==> config.mk <==
export PLATFORM = asap7
export DESIGN_NAME = fetch_unit
export DESIGN_NICKNAME = d
export VERILOG_FILES = /design/src/rtl/fetch_unit_pkg.sv /design/src/rtl/fetch_pc.sv /design/src/rtl/fetch_unit.sv
export SDC_FILE = /design/constraint.sdc
export NUM_CORES = 1
export LEC_CHECK = 0
export ABC_CLOCK_PERIOD_IN_PS = 300
export BUFFER_PORTS_ARGS = -buffer_cell BUFx2_ASAP7_75t_R
export CORE_AREA = 2 2 9.4 11.1
export CORNER = TC
export CTS_CLUSTER_DIAMETER = 50
export CTS_CLUSTER_SIZE = 8
export DETAILED_ROUTE_END_ITERATION = 12
export DIE_AREA = 0 0 11.4 13.1
export PLACE_DENSITY_LB_ADDON = 0.05
export SYNTH_ARGS = -nofsm -noshare
export SYNTH_HDL_FRONTEND = slang
export SYNTH_SLANG_ARGS = --single-unit
==> constraint.sdc <==
# times in ps, capacitances in fF
create_clock -name clk -period 300 [get_ports clk]
set_clock_uncertainty 20 [all_clocks]
set_input_delay 60 -clock clk [delete_from_list [all_inputs] [get_ports clk]]
set_output_delay 60 -clock clk [all_outputs]
set_load 0.5 [all_outputs]
==> src/rtl/fetch_unit_pkg.sv <==
// fetch_unit_pkg
// Shared definitions for the fetch stage and the central control unit:
//   - enable-vector bit indices for inst_en (central drives the same vector)
//   - bit positions of the IR fields
//   - fetch FSM state encoding
package fetch_unit_pkg;

    // Bit positions inside the six-bit enable vector {PC, INST, ADDR, Y, OP, X}
    localparam int PC_EN   = 5;
    localparam int INST_EN = 4;
    localparam int ADDR_EN = 3;
    localparam int Y_EN    = 2;
    localparam int OP_EN   = 1;
    localparam int X_EN    = 0;

    // Instruction field positions for a 16-bit instruction word
    localparam int OP_MSB   = 15;
    localparam int OP_LSB   = 13;
    localparam int X_MSB    = 12;
    localparam int X_LSB    = 10;
    localparam int Y_MSB    = 9;
    localparam int Y_LSB    = 8;
    localparam int ADDR_MSB = 7;
    localparam int ADDR_LSB = 0;

    typedef enum logic [1:0] {
        IDLE = 2'b00,
        REQ  = 2'b01,
        DONE = 2'b10
    } fetch_state_t;

endpackage

==> src/rtl/fetch_pc.sv <==
// fetch_pc
// Program counter register. A load takes priority over an increment; the
// increment wraps modulo 2^ADDR_W.
// Ports:
//   clk    in   clock
//   clr    in   synchronous active-high reset (PC -> 0)
//   load   in   load PC from target
//   inc    in   increment PC
//   target in   load value
//   pc     out  program counter
module fetch_pc #(
    parameter int ADDR_W = 8
) (
    input  logic              clk,
    input  logic              clr,
    input  logic              load,
    input  logic              inc,
    input  logic [ADDR_W-1:0] target,
    output logic [ADDR_W-1:0] pc
);

    always_ff @(posedge clk) begin
        if (clr) begin
            pc <= '0;
        end else if (load) begin
            pc <= target;
        end else if (inc) begin
            pc <= pc + ADDR_W'(1);
        end
    end

endmodule

==> src/rtl/fetch_unit.sv <==
// fetch_unit
// Instruction fetch and field-decode stage. Owns the PC, runs a req/ack read
// against instruction memory, captures the word in the IR and splits the IR
// into op / x / y / addr field registers under control of inst_en.
// Optional feature macro: FETCH_TIMEOUT_EN (abort a fetch after TIMEOUT
// cycles without mem_ack, raising fetch_err together with fetch_done).
// Ports:
//   clk, clr          clock, synchronous active-high reset
//   en_fetch          fetch start strobe (only honoured in IDLE)
//   inst_en[5:0]      {PC_EN, INST_EN, ADDR_EN, Y_EN, OP_EN, X_EN}
//   pc_load/pc_target jump request and destination
//   mem_req/mem_addr  memory read request and address (= pc)
//   mem_ack/mem_rdata memory read valid and data
//   busy, fetch_done, fetch_err   status
//   op_q, x_sel, y_sel, addr_q    decoded field registers
//   pc                program counter
module fetch_unit
    import fetch_unit_pkg::*;
#(
    parameter int INST_W  = 16,
    parameter int ADDR_W  = 8,
    parameter int TIMEOUT = 15
) (
    input  logic              clk,
    input  logic              clr,
    input  logic              en_fetch,
    input  logic [5:0]        inst_en,
    input  logic              pc_load,
    input  logic [ADDR_W-1:0] pc_target,
    output logic              mem_req,
    output logic [ADDR_W-1:0] mem_addr,
    input  logic              mem_ack,
    input  logic [INST_W-1:0] mem_rdata,
    output logic              busy,
    output logic              fetch_done,
    output logic              fetch_err,
    output logic [2:0]        op_q,
    output logic [2:0]        x_sel,
    output logic [1:0]        y_sel,
    output logic [7:0]        addr_q,
    output logic [ADDR_W-1:0] pc
);

    fetch_state_t      state;
    fetch_state_t      next_state;
    logic [INST_W-1:0] ir;
    logic              timeout_hit;
    logic              complete;
    logic              pend_valid;
    logic [ADDR_W-1:0] pend_target;
    logic              pc_ld;
    logic              pc_inc;
    logic [ADDR_W-1:0] pc_tgt;

    always_ff @(posedge clk) begin
        if (clr) begin
            state <= IDLE;
        end else begin
            state <= next_state;
        end
    end

    always_comb begin
        next_state = state;
        mem_req    = 1'b0;
        busy       = 1'b0;
        fetch_done = 1'b0;
        case (state)
            IDLE: begin
                if (en_fetch) begin
                    next_state = REQ;
                end
            end
            REQ: begin
                mem_req = 1'b1;
                busy    = 1'b1;
                if (mem_ack || timeout_hit) begin
                    next_state = DONE;
                end
            end
            DONE: begin
                busy       = 1'b1;
                fetch_done = 1'b1;
                next_state = IDLE;
            end
            default: begin
                next_state = IDLE;
            end
        endcase
    end

    // A fetch ends either with the memory acknowledge or with a timeout abort.
    assign complete = (state == REQ) && (mem_ack || timeout_hit);

`ifdef FETCH_TIMEOUT_EN
    localparam int CNT_W = $clog2(TIMEOUT + 1);

    logic [CNT_W-1:0] wait_cnt;
    logic             err_q;

    assign timeout_hit = (wait_cnt == CNT_W'(TIMEOUT)) && !mem_ack;

    // Wait counter restarts when a fetch is launched and counts unacked cycles.
    always_ff @(posedge clk) begin
        if (clr) begin
            wait_cnt <= '0;
        end else if (state == IDLE && en_fetch) begin
            wait_cnt <= '0;
        end else if (state == REQ && !mem_ack && !timeout_hit) begin
            wait_cnt <= wait_cnt + CNT_W'(1);
        end
    end

    always_ff @(posedge clk) begin
        if (clr) begin
            err_q <= 1'b0;
        end else begin
            err_q <= (state == REQ) && timeout_hit;
        end
    end

    assign fetch_err = err_q;
`else
    assign timeout_hit = 1'b0;
    // No abort path exists, so this is constant low for any sensible TIMEOUT.
    assign fetch_err   = (TIMEOUT < 0);
`endif

    // A jump requested while the request is outstanding is parked here so the
    // address seen by memory cannot change under an active mem_req.
    always_ff @(posedge clk) begin
        if (clr) begin
            pend_valid  <= 1'b0;
            pend_target <= '0;
        end else if (state == REQ && pc_load && !complete) begin
            pend_valid  <= 1'b1;
            pend_target <= pc_target;
        end else if (complete) begin
            pend_valid  <= 1'b0;
        end
    end

    assign pc_ld  = (pc_load && state != REQ) || (complete && (pc_load || pend_valid));
    assign pc_tgt = pc_load ? pc_target : pend_target;
    assign pc_inc = (state == REQ) && mem_ack && inst_en[PC_EN];

    fetch_pc #(
        .ADDR_W (ADDR_W)
    ) u_fetch_pc (
        .clk    (clk),
        .clr    (clr),
        .load   (pc_ld),
        .inc    (pc_inc),
        .target (pc_tgt),
        .pc     (pc)
    );

    assign mem_addr = pc;

    // IR captures the memory word on ack, or becomes a NOP on a timeout abort.
    always_ff @(posedge clk) begin
        if (clr) begin
            ir <= '0;
        end else if (state == REQ && inst_en[INST_EN]) begin
            if (mem_ack) begin
                ir <= mem_rdata;
            end else if (timeout_hit) begin
                ir <= '0;
            end
        end
    end

    // Field registers sample the current IR whenever their enable is set.
    always_ff @(posedge clk) begin
        if (clr) begin
            op_q   <= '0;
            x_sel  <= '0;
            y_sel  <= '0;
            addr_q <= '0;
        end else begin
            if (inst_en[OP_EN]) begin
                op_q <= ir[OP_MSB:OP_LSB];
            end
            if (inst_en[X_EN]) begin
                x_sel <= ir[X_MSB:X_LSB];
            end
            if (inst_en[Y_EN]) begin
                y_sel <= ir[Y_MSB:Y_LSB];
            end
            if (inst_en[ADDR_EN]) begin
                addr_q <= ir[ADDR_MSB:ADDR_LSB];
            end
        end
    end

endmodule

==> impl_results.md, run 1 <==
* Sequential cell area fraction in the yosys report at 0.442
* Pwr dens at 9470 nW/um^2
* Routed wire length at 686 um
* CTS sink cnt at 51
* CTS tree: built
* Worst path slowest cell: DFFHQNx1
* CTS clk-pin slew, worst paths at 44 ps
* Synth Warn # at 1
* Die ar. at 149 um^2
* RSZ-0062 raised after global routing: false
* Compound-Gate Fraction of Synth Area at 0.221
* Clk buf depth at 2
* Setup_tns at 0 ps
* Seq. cell area at 14.9 um^2
* Count of TritonRoute iterations in the first routing pass at 2
* Top-count cell post-synth: NAND2x1
* Minimum clock period at 286 ps
* Remaining antenna violation count after routing at 0
* Required time of the critical path at 220 ps
* Seq pwr share at 0.569
* Area Overhead vs Synth at 20.6%
* Rel. slew slack at 0.752
* Ys flop type: DFFHQNx1
* Comb power frac at 0.175
* Crit end category: output pin
* Leakage at 0.0354 uW
* Filler cells at 391
* Antenna cell count at 0
* CTS H-tree lvls at 2
* Crit path DAT at 206 ps
* Inst Count DP at 377
* Global-route wire length before repair at 1080 um
* Synth Register Bits at 51
* Startpoint types: flip-flop
* Worst path max stage delay at 64 ps
* Area leader, netlist: DFFHQNx1
* Share of the synthesized area in the top cell type at 0.442
* Async set or reset register ratio after synthesis at 0
* Die H at 13.1 um
* Max_cap viols at 0
* Core Util, Final at 0.620
* Combinational family with the most area after synthesis: simple AND/OR/NAND/NOR gates
* I/O Buffers at 69
* Core area at 65.4 um^2
* Vias per std cell at 6.32
* Layout cell share with drive strength beyond 1 at 0.489
* Vias at 2,460
* Crit-path cells: BUFx3 -> AND2x2 -> OR2x2 -> BUFx2
* Multi-input gate area at 15.6 um^2
* Final Hold Violating Endpoints at 0
* Gpl congestion at 0.580
* Pre-CTS setup slack at 17.4 ps
* DRC at 0
* Fmax at 3500 MHz
* Adder-cell share of the synthesized area at 0
* # IOs at 71
* All-layer global routing usage at 0.0547
* Xor/xnor share of the synthesized area at 0.0143
* Post-DP HPWL at 538 um
* Tightest Pin Transition at 79.2 ps
* Number of DRC markers in iteration 0 at 43
* Critical Setup Path Class: reg -> out
* Status: completed
* Placed Area at 39.5 um^2
* Final worst-path cycle share at 0.952
* Synth unique cells at 27
* Mapped Area at 33.6 um^2
* Synth top area cells: DFFHQNx1, OA211x2, NAND2x1, BUFx2, INVx1
* Die W at 11.4 um
* Worst Path Max Fanout at 3
* Mapped Nets at 293
* Switching share of power at 0.255
* Psw at 97.8 uW
* Num CTS Buffers at 5
* Vias in the first global route at 2,292
* Clock Power Share at 0.256
* Resized Gates After CTS at 0
* Drt wl/cell at 1.76 um
* GR Overflow Total at 0
* Hold WC Path Type: in -> reg
* Worst skew pair latency at 57 ps
* Int Pwr at 286 uW
* Initial Util at 0.514
* Post-layout instance area at 40.6 um^2
* Pins Over Slew Limit at 0
* Root buffer cell: BUFx2
* Final Non-Filler Cells at 389
* Maximum vdd drop at 0.00191 V
* NumNets Final at 357
* Largest net degree at the start of global routing at 33
* Cell count after synthesis at 258
* Final WS setup at 14.5 ps
* Core Rows at 33
* Synth top cells by count: NAND2x1, DFFHQNx1, OA211x2
* Mean Syn Cell Area at 0.130 um^2
* Final Setup Violations at 0
* Simple-gate share of the synthesized area at 0.228
-- state kept, by name, indices dropped and copies added, names as in the netlist, 2 cells and up --
signal	cells
addr_q	8
ir	16
op_q	3
pend_target	8
state	2
u_fetch_pc.pc	8
x_sel	3
y_sel	2
-- critical path: cells and delay by family (launching register included) --
kind                   cells  cell delay (ps)
flip-flops                 1               64
AND/OR/NAND/NOR            2               42
buffers and inverters      2               43
-- through the flow --
stage / power, uW / hold slack [ps]
2_1_floorplan: 273 / 47.5
3_5_place_dp: 295 / 50.7
4_1_cts: 386 / 5.65
5_1_grt: 397 / 1.71
6_report: 384 / 6.55
3_3_place_gp: 294 / 50.3
-- worst paths after layout --
check                           cells past startpoint               end  slack, ps          start
worst min register to register                      1          state[0]         43       state[1]
worst max-delay path                                4              busy         14       state[0]
worst min-delay path                                2            ir[11]          7  mem_rdata[11]
worst max register to register                      7  u_fetch_pc.pc[5]         22       state[0]
-- metal layers --
| metal | global-route usage | part of all wire | wire length, um | up-vias |
|---|---|---|---|---|
| M7 | 0 | 0 | 0 | - |
| M6 | 0 | 0 | 0 | 0 |
| M4 | 0.0305 | 0.11 | 73 | 39 |
| M2 | 0.104 | 0.36 | 248 | 1293 |
| M1 | - | - | - | 986 |
| M3 | 0.107 | 0.46 | 314 | 142 |
| M5 | 0.0278 | 0.073 | 50 | 0 |
-- cell usage in the layout, fill, tap and decap left out, drive strengths merged --
master and instances:
AO221 1, NAND2 53, XNOR2 3, OR2 4, AND5 2, AND3 6, DFFHQN 51, NOR2 7
OA31 1, OR3 4, AND2 5, OR5 2, TIELO 1, OAI21 2, AOI21 3, AOI22 1
INV 31, OR4 2, OA21 4, BUF 88, OA211 47, AO21 5
-- power by group through the flow --
stage                     registers, uW  clock network [uW]  logic, uW
after global placement              228                   0       66.3
after global routing                219                 106       71.6
after CTS                           219                99.4       67.5
after detailed placement            228                   0       66.7
after floorplan                     228                   0       45.5
final                               219                98.2       67.3
-- logic make-up (layout without fill, tap and decap cells) --
family                    Yosys count  after routing
other                               1              1
AOI/OAI and AO/OA                  64             64
xor gates and xnor gates            3              3
and+or+nand+nor                    85             85
buffers and inverters              54            119
DFF                                51             51
-- final cells by class --
cell class / instances / area share
Tap cell: 66 / 0.0474
Tie cell: 1 / 0.00108
Multi-Input combinational cell: 152 / 0.384
Inverter: 31 / 0.0345
Sequential cell: 51 / 0.367
Timing Repair Buffer: 80 / 0.149
Clock buffer: 8 / 0.0176
-- what timing repair did --
item / CTS / global route
hold buffers: 1 / 0
hold endpoints to repair: 3 / 0
setup buffers: 1 / 2
endpoints found under the setup margin: 1 / 1
Note: power is estimated with default switching activity, not from simulation.
==> run 2: changes to the inputs <==
Settings changed: BUFFER_PORTS_ARGS -buffer_cell BUFx2_ASAP7_75t_R to not set, CORE_AREA 2 2 9.4 11.1 to 2 2 9 10.6, DIE_AREA 0 0 11.4 13.1 to 0 0 11 12.6, DONT_BUFFER_PORTS set to 1.
==> impl_results.md, run 2 (synthesis results as in run 1) <==
* Minimum clock period at 288 ps (+2.63 ps)
* CTS H-tree lvls at 2 (unchanged)
* DRC at 0 (unchanged)
* Commonest cells after routing, fill and taps aside: NAND2x1, DFFHQNx1, OA211x2, BUFx2, INVx1
* Antenna cell count at 0 (unchanged)
* Vias at 2,298 (-6.6%)
* M3 GRT Util at 0.133 (+0.0263)
* Vias in the first global route at 2,244 (-2.1%)
* # IOs at 71 (unchanged)
* Tightest Pin Transition at 75.9 ps (-3.33 ps)
* Leakage at 0.0321 uW (-9.3%)
* Drt wl/cell at 2.00 um (+14%)
* Max_cap viols at 0 (unchanged)
* Final Setup Violations at 0 (unchanged)
* CTS tree: built
* CTS clk-pin slew, worst paths at 45 ps (about the same)
* All-layer global routing usage at 0.0599 (+0.00522)
* Crit-path cells: INVx2 -> AND2x2 -> OR2x2
* Final WS setup at 11.9 ps (-2.63 ps)
* Pre-CTS setup slack at 27.8 ps (+10.4 ps)
* Commonest non-fill, non-tap cell in the layout: NAND2x1
* Pwr dens at 10,600 nW/um^2 (+12%)
* Die W at 11 um (-3.5%)
* I/O Buffers at 0 (-100%)
* Post-DP HPWL at 512 um (-4.9%)
* Critical path buffers and inverters at 1 (-1)
* Core area at 57.9 um^2 (-12%)
* Worst r2r dst: u_fetch_pc.pc[5]
* Global-route wire length before repair at 1090 um (+0.93%)
* Worst Path Max Fanout at 6 (+3)
* Routed wire length at 697 um (+1.6%)
* GR Overflow Total at 0 (unchanged)
* Filler cells at 303 (-23%)
* NumNets Final at 320 (-10%)
* R2R Setup Slk at 17 ps (-5 ps)
* Root buffer cell: BUFx2
* Critical Setup Path Class: reg -> out
* Number of DRC markers in iteration 0 at 84 (+95%)
* Largest net degree at the start of global routing at 33 (unchanged)
* Largest register FFs at 16 (unchanged)
* Rel. slew slack at 0.763 (+0.0104)
* Vias per std cell at 6.60 (+4.4%)
* M4 Use GR at 0.0327 (+0.00215)
* Initial Util at 0.581 (+0.0674)
* Count of TritonRoute iterations in the first routing pass at 4 (+2)
* Worst Setup SP: state[1]
* Worst path depth at 3 (-1)
* Routing usage on M2 at 0.0981 (-0.00587)
* Required time of the critical path at 220 ps (about the same)
* Clk buf depth at 2 (unchanged)
* Crit end category: output pin
* Area Overhead vs Synth at 13.1%
* R2R depth at 6 (-1)
* Post-layout instance area at 38.1 um^2 (-6.2%)
* Fmax at 3470 MHz (-0.91%)
* CP top delay family: flip-flops
* WHS at 2.87 ps (-3.68 ps)
* Num CTS Buffers at 5 (unchanged)
* Pins Over Slew Limit at 0 (unchanged)
* Layout cell share with drive strength beyond 1 at 0.423 (-0.0661)
* Gpl congestion at 0.599 (+3.2%)
* Final Hold Violating Endpoints at 0 (unchanged)
* Maximum vdd drop at 0.00300 V (+57%)
* Hold WC Path Type: in -> reg
* Status: completed
* Worst path slowest cell: DFFHQNx1
* Core Rows at 31 (-6.1%)
* Startpoint types: flip-flop
* CTS sink cnt at 51 (unchanged)
* Remaining antenna violation count after routing at 0 (unchanged)
* FF-to-FF Start: state[0]
* Die ar. at 139 um^2 (-7.2%)
* Reg with most FFs: ir
* Setup_tns at 0 ps (unchanged)
* GR peak layer: M3
* RSZ-0062 raised after global routing: false
* Final worst-path cycle share at 0.960 (+0.00875)
* Die H at 12.6 um (-3.8%)
* Placed Area at 34.3 um^2 (-13%)
* Worst skew pair latency at 57 ps (about the same)
* Worst path max stage delay at 78 ps (+14 ps)
* Critical Path End: busy
* Power consumption at 405 uW (+5.3%)
* Crit path DAT at 208 ps (+3 ps)
-- run 2: cell types whose count changed in the layout (fill, tap and decap cells not counted) --
cell	change
BUFx24	+1
BUFx3	-4
BUFx2	-34
-- run 2: metal layers --
metal	wire length, um	share of wire
M2	216	0.31
M7	0	0
M5	49	0.070
M4	75	0.11
M3	356	0.51
M6	0	0
-- run 2: final cells by class --
type / count / area, um^2 / area share
inverters: 31 / 1.40 / 0.0368
flip-flops and latches: 51 / 14.9 / 0.391
tie cells: 1 / 0.0437 / 0.00115
repair buffers: 43 / 3.28 / 0.0862
clock buffers: 8 / 1.08 / 0.0284
well taps: 62 / 1.81 / 0.0475
multi-input cells: 152 / 15.6 / 0.409
-- run 2: how the worst min path moves through the flow --
| stage | from | end | slack (ps) | cells after the start |
|---|---|---|---|---|
| 5_1_grt | mem_ack | state[1] | 0.4 | 2 |
| 4_1_cts | inst_en[1] | op_q[2] | 0.1 | 2 |
| 6_report | mem_ack | state[1] | 3 | 2 |
| 3_5_place_dp | clr | u_fetch_pc.pc[4] | 37 | 1 |
| 3_3_place_gp | clr | u_fetch_pc.pc[4] | 36 | 1 |
| 2_1_floorplan | state[1] | state[0] | 48 | 1 |
-- run 2: where the power goes --
group / total (uW) / switching, uW / internal [uW]
logic: 55.8 / 26.6 / 29.2
clock network: 130 / 62.6 / 67.2
registers: 219 / 6.67 / 212
-- run 2: timing repair --
item	4_1_cts	5_1_grt
gates resized for setup	0	0
setup buffers	0	0
hold buffers	35	2
hold endpoints to repair	45	4
-- run 2: metrics by stage --
step	cells	util
floorplan	258	-
global placement	303	0.592
detailed placement	303	0.592
CTS	346	0.655
global route	348	0.658
finish	348	0.658
==> run 3: changes to the inputs <==
Settings changed: CTS_CLUSTER_SIZE 8 to 28, REMOVE_ABC_BUFFERS set to 1.
==> impl_results.md, run 3 (synthesis results as in run 1) <==
* CTS H-tree lvls at 2 (unchanged)
* Filler cells at 311 (+2.6%)
* Commonest cells after routing, fill and taps aside: NAND2x1, DFFHQNx1, OA211x2, BUFx2, INVx1
* Die W at 11 um (unchanged)
* CTS tree: built
* Critical Setup Path Class: reg -> out
* Fmax at 3480 MHz (+0.39%)
* GR peak layer: M3
* Tightest Pin Transition at 95.3 ps (+19.4 ps)
* Crit end category: output pin
* Max_cap viols at 0 (unchanged)
* DR WL M3 at 310 um (-13%)
* Setup bufs post-CTS at 0 (unchanged)
* Area Overhead vs Synth at 11.0%
* Vias at 2,355 (+2.5%)
* Final Setup Violations at 0 (unchanged)
* Startpoint types: flip-flop
* All-layer global routing usage at 0.0584 (-0.00146)
* Worst Path Max Fanout at 6 (unchanged)
* Vias in the first global route at 2,183 (-2.7%)
* Drt wl/cell at 2.01 um (+0.15%)
* M3 GRT Util at 0.114 (-0.0189)
* Final worst-path cycle share at 0.957 (-0.00375)
* NumNets Final at 318 (-0.63%)
* # IOs at 71 (unchanged)
* Required time of the critical path at 220 ps (about the same)
* DR WL M4 at 95 um (+27%)
* Clk buf depth at 2 (unchanged)
* Initial Util at 0.581 (unchanged)
* Count of TritonRoute iterations in the first routing pass at 3 (-1)
* Pwr dens at 9540 nW/um^2 (-10%)
* Pre-CTS setup slack at 35.8 ps (+8.08 ps)
* Critical path buffers and inverters at 1 (unchanged)
* Die ar. at 139 um^2 (unchanged)
* Layout cell share with drive strength beyond 1 at 0.417 (-0.00612)
* CTS sink cnt at 51 (unchanged)
* GR Overflow Total at 0 (unchanged)
* Remaining antenna violation count after routing at 0 (unchanged)
* Commonest non-fill, non-tap cell in the layout: NAND2x1
* Routed wire length at 692 um (-0.72%)
* Worst path max stage delay at 78 ps (about the same)
* Number of DRC markers in iteration 0 at 53 (-37%)
* Reg with most FFs: ir
* Status: completed
* Largest register FFs at 16 (unchanged)
* Largest net degree at the start of global routing at 33 (unchanged)
* Multi-input gate area at 15.6 um^2 (unchanged)
* Die H at 12.6 um (unchanged)
* Antenna cell count at 0 (unchanged)
* CP top delay family: flip-flops
* Core Rows at 31 (unchanged)
* Crit path DAT at 207 ps (about the same)
* Worst path slowest cell: DFFHQNx1
* Final WS setup at 13.0 ps (+1.12 ps)
* Root buffer cell: BUFx2
* Routing usage on M2 at 0.108 (+0.00990)
* Core area at 57.9 um^2 (unchanged)
* Global-route wire length before repair at 1070 um (-1.6%)
* Rel. slew slack at 0.702 (-0.0606)
* Minimum clock period at 287 ps (-1.12 ps)
* Leakage at 0.0310 uW (-3.5%)
* Hold WC Path Type: in -> reg
* DRC at 0 (unchanged)
* Crit-path cells: INVx2 -> AND2x2 -> OR2x2
* Inst Count DP at 302 (-0.33%)
* Seq. cell area at 14.9 um^2 (unchanged)
* I/O Buffers at 0 (unchanged)
* Gpl congestion at 0.560 (-6.5%)
* Final Hold Violating Endpoints at 0 (unchanged)
* RSZ-0062 raised after global routing: false
* M4 Use GR at 0.0364 (+0.00372)
* Worst skew pair latency at 56 ps (about the same)
* Post-DP HPWL at 498 um (-2.8%)
* Maximum vdd drop at 0.00222 V (-26%)
* Wire length on M2 at 235 um (+8.8%)
* Pins Over Slew Limit at 0 (unchanged)
* Num CTS Buffers at 5 (unchanged)
* CTS clk-pin slew, worst paths at 43 ps (-3 ps)
* Final Non-Filler Cells at 345 (-0.86%)
* Vias per std cell at 6.83 (+3.4%)
run 3: cell type report:
| type | instances | share of cell area |
|---|---|---|
| clock inverters | 1 | 0.00195 |
| repair buffers | 41 | 0.0836 |
| flip-flops and latches | 51 | 0.398 |
| inverters | 31 | 0.0375 |
| multi-input cells | 152 | 0.417 |
| well taps | 62 | 0.0484 |
| tie cells | 1 | 0.00117 |
| clock buffers | 6 | 0.0117 |
run 3: routing by layer:
layer	up-vias	part of all wire
M1	907	-
M2	1229	0.34
M3	169	0.45
M4	48	0.14
M5	2	0.074
M6	0	0
M7	-	0
run 3: repair_timing:
action | CTS | global route
resized for setup | 0 | 0
endpoints found under the hold margin | 45 | 12
hold buffers | 31 | 5
run 3: report_power, final:
group | internal (uW) | switching [uW] | leakage [uW]
clock | 21.9 | 60.0 | 0.000486
sequential | 212 | 6.39 | 0.0114
combinational | 28.8 | 26.6 | 0.0191
run 3: metrics by stage:
step	TNS, ps	total power, uW	instance area [um^2]	hold WS (ps)	util
floorplan	-290	266	31.9	34.7	-
global placement	0	272	34.2	36.1	0.591
detailed placement	0	273	34.2	36.0	0.591
CTS	0	355	37.0	0.658	0.639
global route	0	366	37.3	0.0944	0.645
finish	0	356	37.3	3.32	0.645
run 3: worst min-delay path, delay by kind of cell:
family	cells	cell delay (ps)
AO/OA/AOI/OAI	2	27
AND/OR/NAND/NOR	1	11
run 3: path summary, 6_finish.rpt:
path,from,to,slack [ps],cells after the start
max,state[1],busy,13,3
min,pc_target[4],u_fetch_pc.pc[4],3,3
max reg2reg,state[1],u_fetch_pc.pc[4],26,6
min reg2reg,state[1],state[0],52,1
